==> src/rtl/fetch_pkg.sv <==
// Shared types and constants for the instruction fetch front end.
// The packet layout is the decode-side contract: pc in the upper word, instruction in the lower.
package fetch_pkg;

  localparam int unsigned INSTR_BYTES      = 4;
  localparam logic [31:0] DEFAULT_RESET_PC = 32'h0000_0000;

  typedef struct packed {
    logic [31:0] pc;
    logic [31:0] instr;
  } fetch_pkt_t;

  // Sequential successor; wraps 32'hFFFF_FFFC -> 0 by plain modular arithmetic.
  function automatic logic [31:0] next_pc(input logic [31:0] pc);
    return pc + 32'(INSTR_BYTES);
  endfunction

endpackage

==> src/rtl/fetch_fifo.sv <==
// Small synchronous FIFO used for both the issued-PC tag queue and the packet queue.
// Flush has priority over push and pop; storage resets so the head reads zero out of reset.
module fetch_fifo #(
  parameter type         T     = logic [31:0],
  parameter int unsigned DEPTH = 2,
  localparam int unsigned PtrW = $clog2(DEPTH),
  localparam int unsigned CntW = $clog2(DEPTH) + 1
) (
  input  logic            clk,
  input  logic            reset,
  input  logic            flush,
  input  logic            push,
  input  T                push_data,
  input  logic            pop,
  output logic [CntW-1:0] count,
  output T                head
);

  T                mem_q [DEPTH];
  logic [PtrW-1:0] wr_ptr_q, wr_ptr_d;
  logic [PtrW-1:0] rd_ptr_q, rd_ptr_d;
  logic [CntW-1:0] count_q, count_d;

  always_comb begin
    wr_ptr_d = wr_ptr_q;
    rd_ptr_d = rd_ptr_q;
    count_d  = count_q;
    if (flush) begin
      wr_ptr_d = '0;
      rd_ptr_d = '0;
      count_d  = '0;
    end else begin
      if (push) wr_ptr_d = wr_ptr_q + PtrW'(1);
      if (pop)  rd_ptr_d = rd_ptr_q + PtrW'(1);
      case ({push, pop})
        2'b10:   count_d = count_q + CntW'(1);
        2'b01:   count_d = count_q - CntW'(1);
        default: count_d = count_q;
      endcase
    end
  end

  always_ff @(posedge clk or negedge reset) begin
    if (!reset) begin
      wr_ptr_q <= '0;
      rd_ptr_q <= '0;
      count_q  <= '0;
      for (int unsigned i = 0; i < DEPTH; i++) mem_q[i] <= '0;
    end else begin
      wr_ptr_q <= wr_ptr_d;
      rd_ptr_q <= rd_ptr_d;
      count_q  <= count_d;
      if (push && !flush) mem_q[wr_ptr_q] <= push_data;
    end
  end

  assign count = count_q;
  assign head  = mem_q[rd_ptr_q];

  a_no_overflow: assert property (@(posedge clk) disable iff (!reset)
    (push && !flush) |-> (count_q < CntW'(DEPTH)) || pop);

  a_no_underflow: assert property (@(posedge clk) disable iff (!reset)
    (pop && !flush) |-> (count_q != '0));

endmodule

==> src/rtl/fetch_stage.sv <==
// Instruction fetch front end: sequential PC generation, in-order imem requests under a credit
// limit, response buffering, and redirect handling that discards stale in-flight responses.
module fetch_stage
  import fetch_pkg::*;
#(
  parameter logic [31:0] RESET_PC   = DEFAULT_RESET_PC,
  parameter int unsigned FIFO_DEPTH = 2
) (
  input  logic        clk,
  input  logic        reset,
  input  logic        redirect_valid,
  input  logic [31:0] redirect_pc,
  output logic        imem_req_valid,
  input  logic        imem_req_ready,
  output logic [31:0] imem_req_addr,
  input  logic        imem_resp_valid,
  input  logic [31:0] imem_resp_data,
  output logic        valid_out,
  input  logic        ready_out,
  output fetch_pkt_t  data_out
);

  localparam int unsigned CntW    = $clog2(FIFO_DEPTH) + 1;
  localparam int unsigned CreditW = CntW + 1;

  logic [31:0]     pc_q, pc_d;
  logic [CntW-1:0] outstanding_q, outstanding_d;
  logic [CntW-1:0] drop_q, drop_d;
  logic            active_q;

  logic [CntW-1:0]    tag_count, pkt_count;
  logic [31:0]        tag_head;
  fetch_pkt_t         pkt_in, pkt_head;
  logic [CreditW-1:0] credit_used;
  logic               req_fire, resp_drop, pkt_push, pkt_pop;

  // Credit counts buffered packets plus requests still in flight, so a response always has room.
  // active_q keeps the request low while reset is asserted without a path from any input.
  assign credit_used    = {1'b0, outstanding_q} + {1'b0, pkt_count};
  assign imem_req_valid = active_q && (credit_used < CreditW'(FIFO_DEPTH));
  assign imem_req_addr  = pc_q;
  assign req_fire       = imem_req_valid && imem_req_ready;

  assign resp_drop = imem_resp_valid && (drop_q != '0);
  assign pkt_push  = imem_resp_valid && !resp_drop && !redirect_valid;
  assign pkt_pop   = valid_out && ready_out;
  assign pkt_in    = '{pc: tag_head, instr: imem_resp_data};

  assign valid_out = (pkt_count != '0);
  assign data_out  = pkt_head;

  always_comb begin
    pc_d = pc_q;
    if (redirect_valid) begin
      pc_d = redirect_pc;
    end else if (req_fire) begin
      pc_d = next_pc(pc_q);
    end
  end

  always_comb begin
    case ({req_fire, imem_resp_valid})
      2'b10:   outstanding_d = outstanding_q + CntW'(1);
      2'b01:   outstanding_d = outstanding_q - CntW'(1);
      default: outstanding_d = outstanding_q;
    endcase
  end

  // On redirect every request issued up to and including this cycle is stale, which is
  // exactly the post-update outstanding count.
  always_comb begin
    drop_d = drop_q;
    if (redirect_valid) begin
      drop_d = outstanding_d;
    end else if (resp_drop) begin
      drop_d = drop_q - CntW'(1);
    end
  end

  always_ff @(posedge clk or negedge reset) begin
    if (!reset) begin
      pc_q          <= RESET_PC;
      outstanding_q <= '0;
      drop_q        <= '0;
      active_q      <= 1'b0;
    end else begin
      pc_q          <= pc_d;
      outstanding_q <= outstanding_d;
      drop_q        <= drop_d;
      active_q      <= 1'b1;
    end
  end

  // Tags are never flushed: stale responses still pop their own tag as they are dropped.
  fetch_fifo #(
    .T     (logic [31:0]),
    .DEPTH (FIFO_DEPTH)
  ) u_tag_fifo (
    .clk       (clk),
    .reset     (reset),
    .flush     (1'b0),
    .push      (req_fire),
    .push_data (pc_q),
    .pop       (imem_resp_valid),
    .count     (tag_count),
    .head      (tag_head)
  );

  fetch_fifo #(
    .T     (fetch_pkt_t),
    .DEPTH (FIFO_DEPTH)
  ) u_pkt_fifo (
    .clk       (clk),
    .reset     (reset),
    .flush     (redirect_valid),
    .push      (pkt_push),
    .push_data (pkt_in),
    .pop       (pkt_pop),
    .count     (pkt_count),
    .head      (pkt_head)
  );

  a_resp_has_owner: assert property (@(posedge clk) disable iff (!reset)
    imem_resp_valid |-> (outstanding_q != '0));

  a_tags_track_outstanding: assert property (@(posedge clk) disable iff (!reset)
    tag_count == outstanding_q);

endmodule

==> config.mk <==
export PLATFORM = asap7
export DESIGN_NAME = fetch_stage
export DESIGN_NICKNAME = d
export VERILOG_FILES = /design/src/rtl/fetch_pkg.sv /design/src/rtl/fetch_fifo.sv /design/src/rtl/fetch_stage.sv
export SDC_FILE = /design/constraint.sdc
export NUM_CORES = 1
export LEC_CHECK = 0
export BUFFER_PORTS_ARGS = -buffer_cell BUFx2_ASAP7_75t_R
export CAP_MARGIN = 20
export CORE_AREA = 0.5 0.5 21 25.2
export CORNER = TC
export DETAILED_ROUTE_END_ITERATION = 8
export DIE_AREA = 0 0 21.5 25.7
export GPL_TIMING_DRIVEN = 0
export SLEW_MARGIN = 10
export SYNTH_ARGS = -nofsm -noshare
export SYNTH_HDL_FRONTEND = slang
export SYNTH_SLANG_ARGS = --single-unit
==> constraint.sdc <==
# times in ps, capacitances in fF
create_clock -name clk -period 360 [get_ports clk]
set_input_delay 18 -clock clk [delete_from_list [all_inputs] [get_ports clk]]
set_output_delay 18 -clock clk [all_outputs]
set_load 0.5 [all_outputs]
# After elaboration in Yosys (flattened, before gate mapping)

Index checks and enable logic that the tools add are counted.

Register bits: 235
Output and inout port bits: 98

Add/subtract/negate cells: 11
$lt $le $gt $ge: 7
Eq/ne operators: 4
Bitwise logic cells: 4
Reduce and logical (&&, ||, !) cells: 18
Muxes and demuxes: 23

Operator list:

| operator                                                                      | count |
|---|---|
| 64-bit 2-to-1 mux                                                             | 4 |
| 32-bit 2-to-1 mux                                                             | 6 |
| 128-bit bitwise mux                                                           | 1 |
| 64-bit bitwise mux                                                            | 1 |
| 64-bit demux with 1-bit select                                                | 1 |
| 32-bit by 3-bit adder with 32-bit output (second input constant)              | 1 |
| 32-bit demux with 1-bit select                                                | 1 |
| 2-bit nonzero test                                                            | 6 |
| 1-bit logical AND                                                             | 9 |
| 2-bit >= comparator (second input constant)                                   | 4 |
| 1-bit inverter with 2-bit output                                              | 4 |
| 2-bit one-hot mux with 2 select lines                                         | 2 |
| 2-bit 2-to-1 mux                                                              | 3 |
| 2-bit by 1-bit subtractor with 2-bit output (second input constant)           | 3 |
| 1-bit adder (second input constant)                                           | 4 |
| 2-bit by 1-bit adder with 2-bit output (second input constant)                | 2 |
| 2-bit by 1-bit equality test with 1-bit output (second input constant)        | 2 |
| 2-bit equality test (second input constant)                                   | 2 |
| 2-bit by 1-bit less-than comparator with 1-bit output (second input constant) | 2 |
| 1-bit 2-to-1 mux                                                              | 4 |
| 2-bit by 2-bit adder with 3-bit output                                        | 1 |
| 3-bit by 2-bit less-than comparator with 1-bit output (second input constant) | 1 |
| 3-bit nonzero test                                                            | 1 |
| 1-bit zero test                                                               | 2 |

# Logic depth before layout (Yosys ltp)

Gate-level depths: netlist (run 1).

Word-level depth: 8
Depth in mapped cells: 8

# By module

Synthesis (run 1) repeated with hierarchy kept, for this count alone.

Cells, all modules: 1245
Area total of the unflattened synthesis: 183.562 um^2

Modules (own cells, without submodules):

| module                  | times used | area each (um^2) | cells an instance |
|---|---|---|---|
| fetch_fifo (u_pkt_fifo) | 1          | 97.278           | 644 |
| fetch_fifo (u_tag_fifo) | 1          | 50.170           | 335 |
| fetch_stage             | 1          | 36.115           | 266 |

# Worst setup path after synthesis (run 1)

No wires, ideal clock.

Path type: reg-to-reg
Start point: reg pc_q[12] (netlist: imem_req_addr[12])
End point: reg pc_q[21] (netlist: imem_req_addr[21])
Buffers on the path: 0
Stages on the path, launching flop included: 6
Slack: 62.8 ps
Data arrival time: 288.8 ps
Cell sequence: DFFASRHQNx1 -> OR4x2 -> OR4x2 -> OR5x1 -> XNOR2x1 -> AO21x2

Longest elaborated chain between the ends: 3

Ends and longest elaborated chain:

| item                                     | RTL line          | RTL |
|---|---|---|
| start, declared                          | fetch_stage.sv:26 | `logic [31:0] pc_q, pc_d;` |
| start signal, assigned                   | fetch_stage.sv:87 | `pc_q <= pc_d;` |
| 32-bit by 3-bit adder with 32-bit output | fetch_pkg.sv:15   | `return pc + 32'(INSTR_BYTES);` |
| 32-bit 2-to-1 mux                        | fetch_stage.sv:56 | `end else if (req_fire) begin` |
| 32-bit 2-to-1 mux                        | fetch_stage.sv:54 | `if (redirect_valid) begin` |

Every way passes these cells. The select of a mux whose other input is x is not followed.
A chain may end at the register's enable or synchronous reset.

# Worst setup path after layout (run 1)

Start point: reg outstanding_q[0]
End point: reg pc_q[30] (netlist: imem_req_addr[30])

Longest elaborated chain between the ends: 5

Ends and longest elaborated chain:

| item                                                  | RTL line          | RTL |
|---|---|---|
| start, declared                                       | fetch_stage.sv:27 | `logic [CntW-1:0] outstanding_q, outstanding_d;` |
| start signal, assigned                                | fetch_stage.sv:88 | `outstanding_q <= outstanding_d;` |
| 2-bit by 2-bit adder with 3-bit output                | fetch_stage.sv:39 | `assign credit_used = {1'b0, outstanding_q} + {1'b0, pkt_count};` |
| 3-bit by 2-bit less-than comparator with 1-bit output | fetch_stage.sv:40 | `assign imem_req_valid = active_q && (credit_used < CreditW'(FIFO_DEPTH));` |
| 1-bit logical AND                                     | fetch_stage.sv:40 |  |
| 1-bit logical AND                                     | fetch_stage.sv:42 | `assign req_fire = imem_req_valid && imem_req_ready;` |
| 2-bit nonzero test (no line)                          | --                |  |

Every way passes these cells.

==> results.txt, run 1 <==
TritonCTS clock tree = done
post-synthesis sequential area ratio = 0.5136
placed cell area = 202.6 um^2
final wirelength = 4.137 mm
Hold Path Cell Cnt = 5
power share of the combinational group = 0.431
# DRC = 0
sequential power share = 0.408
setup violators final = 0
post-route setup TNS = 0 ps
Routed WL per cell = 2.007 um
share of layout cells above drive strength 1 = 0.3938
first-pass GRT wire length = 6.383 mm
R2R Setup Slk = 16 ps
Nets = 1941
xor/xnor share of the synthesized area = 0.02068
std cell rows = 91
max-cap violation count = 0
core footprint = 501.5 um^2
synthesized area per cell = 0.1429 um^2
Max transition margin = 0.4311
HPWL Detailed = 2.925 mm
fin. max-slew vios = 0
Max VDD drop = 4.530 mV
vias per cell = 6.357
gr ovfl total = 0
unrepaired setup endpoints after global routing = false
H-tree depth = 1
io pins = 168
Max Freq = 2910 MHz
Vert. Die Dim = 25.70 um
Clock Latency Late Sink = 86 ps
r2r endpoint = imem_req_addr[30]
initial core utilization = 0.3459
Mapped Cells = 1214
number of port buffers = 166
Syn-to-layout area delta = 30.11%
cts bufs inserted = 15
Fillers = 2570
Tightest Hold Check Type = primary input to register
YS warnings = 1
clock root buffer = BUFx8
DR pass1 iterations = 3
post-synthesis compound-gate area fraction = 0.2111
vias in the first global route = 12200
Power Dens Cells = 16200 nW/um^2
Synth area leader = DFFASRHQNx1
Leak Pwr = 0.1508 uW
synthesis-stage register bit count = 235
Setup crit start = outstanding_q[0]
outcome = finished, final reports clean
CP required = 441 ps
Final Skew = 9.612 ps
CP arrival = 425 ps
Crit Path Category = register to register
main combinational cell family by area after synthesis = compound AO/OA/AOI/OAI gates
Hold Crit Start = imem_resp_data[30]
commonest cells after routing, fill and taps aside = 475 x BUFx2, 236 x TIEHIx1, 235 x DFFASRHQNx1
internal power = 2463 uW
FF-to-FF path depth = 10
Clock power frac = 0.162
startpoint types = register
fin worst setup slack = 16.34 ps
DP Worst Slack = 29.73 ps
Tcrit/Tclk final = 0.9546
worst-case clock buffer depth = 3
placed cells = 1800
Final Critical Period = 343.7 ps
routability congestion estimate = 0.5492
post-route cell area = 225.7 um^2
CP Capture Type = register
# diodes = 0
Area contributors post-synth = DFFASRHQNx1 51%, OA21x2 9.9%, AO21x1 9.4%
Reg clk slew, reported paths = 20 ps
Adder-Cell Fraction of Synth Area = 0
largest net degree at the start of global routing = 78
simple-gate portion of the synthesized area = 0.1853
FF-to-FF Start = outstanding_q[0]
Final Hold Fails = 0
post-route antenna net violation count = 0
CP Max Fanout = 10
synthesized area = 173.5 um^2
share of the synthesized area in the top cell type = 0.5136
Slew @ Worst Pin = 182.0 ps
CP Capture Point = imem_req_addr[30]
die area = 552.6 um^2
clk sinks = 235
commonest non-fill, non-tap cell in the layout = BUFx2
fin cells = 2061
Vias = 13100
Psw = 1193 uW
Total GRT Usage = 0.08995
Horiz. Die Dim = 21.50 um
number of DRC markers in iteration 0 = 177
switching share of power = 0.3263
Netlist cell types = 33
[synth_stat cells]
cell type    count
XNOR2x2         18
OAI21x1          9
OR5x1            8
AND4x1           2
AO22x1           3
BUFx3            4
NAND2x1        138
AO31x2           1
OR3x1           18
OA31x2           1
NOR3x1           1
OA21x2         168
INVx2            2
OR4x1           11
AOI21x1          2
TIEHIx1          1
AO21x1         186
OA211x2          1
BUFx6f           1
DFFASRHQNx1    235
BUFx2           74
XNOR2x1          4
AOI22x1          1
NOR2x1         135
AND2x2          27
OR2x2            7
OR4x2            5
INVx1          137
AO21x2           1
AOI211x1         1
AND3x1           8
AO32x1           2
AO221x1          2
[per-layer routing]
| metal | wire length, um | GRT usage |
|---|---|---|
| M2 | 1581 | 0.2098 |
| M6 | 0 | 0 |
| M3 | 2178 | 0.2011 |
| M7 | 0 | 0 |
| M5 | 62 | 0.01182 |
| M4 | 315 | 0.01225 |
[through the flow]
stage,util,hold WS (ps),total power (uW)
floorplan,-,-3.163,2659
finish,0.4500,3.477,3656
detailed placement,0.4039,24.45,2989
global placement,0.4011,40.37,2976
CTS,0.4499,0.6388,3671
global route,0.4500,0.02570,3794
[power by group through the flow]
| stage | Combinational [uW] | Sequential [uW] | Clock [uW] |
|---|---|---|---|
| 2_1_floorplan | 1170 | 1490 | 0 |
| 3_3_place_gp | 1460 | 1510 | 0 |
| 3_5_place_dp | 1480 | 1510 | 0 |
| 4_1_cts | 1580 | 1490 | 600 |
| 5_1_grt | 1660 | 1510 | 620 |
| 6_report | 1570 | 1490 | 591 |
[state kept, by name, indices dropped and copies added, names as in the netlist]
name and flops:
u_pkt_fifo.mem_q 128, u_tag_fifo.mem_q 64, imem_req_addr 32, drop_q 2, outstanding_q 2, u_pkt_fifo.count 2
active_q 1, u_pkt_fifo.rd_ptr_q 1, u_pkt_fifo.wr_ptr_q 1, u_tag_fifo.rd_ptr_q 1, u_tag_fifo.wr_ptr_q 1
[worst max-delay path, cell delays in order (launching register included)]
cell and delay [ps]:
DFFASRHQNx1 56, BUFx2 32, OAI21x1 12, OR4x2 55, BUFx3 33, BUFx3 35, OR5x1 52, OAI21x1 10
BUFx2 22, NOR2x1 8, BUFx2 19
[logic make-up (layout without fill, tap and decap cells)]
logic type / Yosys count / in the layout
AOI/OAI and AO/OA: 378 / 378
xor gates and xnor gates: 22 / 22
buffers and inverters: 218 / 648
DFF: 235 / 235
other: 1 / 236
and+or+nand+nor: 360 / 360
[area by class of cell]
type,instances,area [um^2],share of cell area
repair buffers,405,30.72,0.1361
well taps,182,5.307,0.02352
tie cells,236,10.32,0.04574
clock inverters,7,0.9623,0.004264
multi-input cells,760,72.33,0.3205
inverters,139,6.109,0.02707
clock buffers,18,4.957,0.02197
plain buffers,79,5.890,0.02610
flip-flops and latches,235,89.08,0.3947
[how the worst min path moves through the flow]
stage	end	slack, ps
2_1_floorplan	active_q	-3
3_3_place_gp	imem_req_addr[12]	40
3_5_place_dp	imem_req_addr[10]	24
4_1_cts	imem_req_addr[10]	0.6
5_1_grt	u_pkt_fifo.mem_q[27]	0.03
6_report	u_pkt_fifo.mem_q[94]	3
[repair_timing]
action | 4_1_cts | 5_1_grt
hold buffers | 235 | 1
setup buffers | 0 | 0
resized for setup | 0 | 0
endpoints found under the hold margin | 217 | 1
Power figures use the tool's default switching activity.
==> run 2: changes to the inputs <==
- SETUP_SLACK_MARGIN: not set -> 40.0
==> results.txt, run 2 (synthesis results as in run 1) <==
outcome = finished, final reports clean
initial core utilization = 0.3459 (unchanged)
Max transition margin = 0.4294 (-0.001685)
worst-case clock buffer depth = 3 (unchanged)
cts bufs inserted = 15 (unchanged)
Post-Route Utilization = 0.4504 (about the same)
share of layout cells above drive strength 1 = 0.3938 (about the same)
Fillers = 2542 (-1.1%)
Routed WL per cell = 2.016 um (+0.41%)
CP required = 425 ps (-16 ps)
vias per cell = 6.337 (-0.31%)
fin. max-slew vios = 0 (unchanged)
number of DRC markers in iteration 0 = 155 (-12%)
post-route antenna net violation count = 0 (unchanged)
final wirelength = 4.144 mm (+0.17%)
H-tree depth = 1 (unchanged)
io pins = 168 (unchanged)
sequential cell area = 89.08 um^2 (unchanged)
setup violators final = 0 (unchanged)
gr ovfl total = 0 (unchanged)
clock root buffer = BUFx8
vias in the first global route = 12130 (-0.61%)
number of port buffers = 166 (unchanged)
Final Hold Fails = 0 (unchanged)
Vert. Die Dim = 25.70 um (unchanged)
placed cells = 1800 (unchanged)
Max VDD drop = 4.503 mV (-0.60%)
Tcrit/Tclk final = 0.8850 (-0.06960)
post-route setup TNS = 0 ps (unchanged)
Largest register FFs = 128 (unchanged)
CP Max Fanout = 8 (-2)
Final Skew = 9.503 ps (-0.1094 ps)
die area = 552.6 um^2 (unchanged)
Nets = 1936 (-0.26%)
clk sinks = 235 (unchanged)
unrepaired setup endpoints after global routing = true
CP Capture Type = register
max-cap violation count = 0 (unchanged)
Clock Latency Late Sink = 86 ps (about the same)
Tightest Hold Check Type = primary input to register
most flop-heavy register = u_pkt_fifo.mem_q
Vias = 13030 (-0.55%)
Leak Pwr = 0.1523 uW (+1.0%)
DR pass1 iterations = 4 (+1)
Slew @ Worst Pin = 182.6 ps (+0.5391 ps)
fin cells = 2056 (-0.24%)
R2R Setup Slk = 41 ps (+25 ps)
Max Freq = 3139 MHz (+7.9%)
Crit Path Category = register to register
Horiz. Die Dim = 21.50 um (unchanged)
# DRC = 0 (unchanged)
Final Critical Period = 318.6 ps (-25.06 ps)
core footprint = 501.5 um^2 (unchanged)
# diodes = 0 (unchanged)
largest net degree at the start of global routing = 78 (unchanged)
CP arrival = 383 ps (-41 ps)
first-pass GRT wire length = 6.378 mm (about the same)
Power Dens Cells = 16110 nW/um^2 (-0.58%)
commonest non-fill, non-tap cell in the layout = BUFx2
Syn-to-layout area delta = 30.23% (about the same)
TritonCTS clock tree = done
startpoint types = register
routability congestion estimate = 0.5492 (unchanged)
std cell rows = 91 (unchanged)
area of the multi-input gates = 72.42 um^2 (+0.12%)
Reg clk slew, reported paths = 18 ps (-2 ps)
Total GRT Usage = 0.09003 (about the same)
commonest cells after routing, fill and taps aside = 440 x BUFx2, 236 x TIEHIx1, 235 x DFFASRHQNx1
HPWL Detailed = 2.925 mm (unchanged)
## run 2: cell count changes in the layout (fill, tap and decap cells not counted)
| cell | before | now |
|---|---|---|
| BUFx2 | 475 | 440 |
| BUFx3 | 4 | 32 |
| BUFx4f | 0 | 2 |
| AND4x1 | 2 | 1 |
| AND4x2 | 0 | 1 |
| NAND2x1 | 138 | 137 |
| NAND2x2 | 0 | 1 |
| OR3x1 | 18 | 17 |
| OR3x2 | 0 | 1 |
## run 2: power breakdown
group | leakage [uW] | switching [uW] | internal, uW | total, uW
logic | 0.101 | 659 | 896 | 1560
registers | 0.0431 | 240 | 1250 | 1490
clock network | 0.00867 | 289 | 303 | 592
## run 2: path summary, 6_finish.rpt
check | start | end | cells past startpoint
worst max-delay path | imem_req_addr[11] | imem_req_addr[21] | 6
worst min-delay path | redirect_pc[0] | imem_req_addr[0] | 5
worst max register to register | imem_req_addr[11] | imem_req_addr[21] | 6
worst min register to register | u_tag_fifo.mem_q[33] | u_tag_fifo.mem_q[33] | 2
max in group asynchronous | reset | u_pkt_fifo.mem_q[89] | 7
min in group asynchronous | reset | imem_req_addr[7] | 4
## run 2: what timing repair did
action,4_1_cts,5_1_grt
setup buffers,2,9
hold buffers,219,1
resized for setup,11,13
pin swaps,0,1
hold endpoints to repair,217,1
endpoints found under the setup margin,93,100
## run 2: through the flow
stage	worst slack, ps	total power (uW)	hold slack (ps)	cell area (um^2)
floorplan	62.81	2659	-3.163	183.7
global placement	-108.7	2976	40.37	201.1
detailed placement	29.73	2989	24.45	202.6
CTS	40.63	3648	0.6388	224.8
global route	37.50	3776	0.02570	225.9
finish	41.39	3638	3.815	225.9
## run 2: critical path: stages, from the launching register on
cell and delay [ps]:
DFFASRHQNx1 61, BUFx6f 24, OR4x2 54, OR4x2 63, OR5x1 57, XNOR2x1 15
AO21x2 22
## run 2: area by class of cell
| class | instances | area share |
|---|---|---|
| buffer | 79 | 0.02756 |
| clock buffer | 18 | 0.02194 |
| clock inverter | 7 | 0.004260 |
| inverter | 139 | 0.02704 |
| multi-input combinational | 760 | 0.3206 |
| sequential | 235 | 0.3943 |
| tap | 182 | 0.02349 |
| tie | 236 | 0.04569 |
| timing repair buffer | 400 | 0.1351 |
## run 2: layer usage
metal,wire length (um),vias to the layer above,track usage
M7,0,-,0
M6,0,0,0
M5,64,0,0.01218
M4,324,86,0.01211
M3,2179,658,0.2008
M2,1576,7314,0.2104
M1,-,4971,-
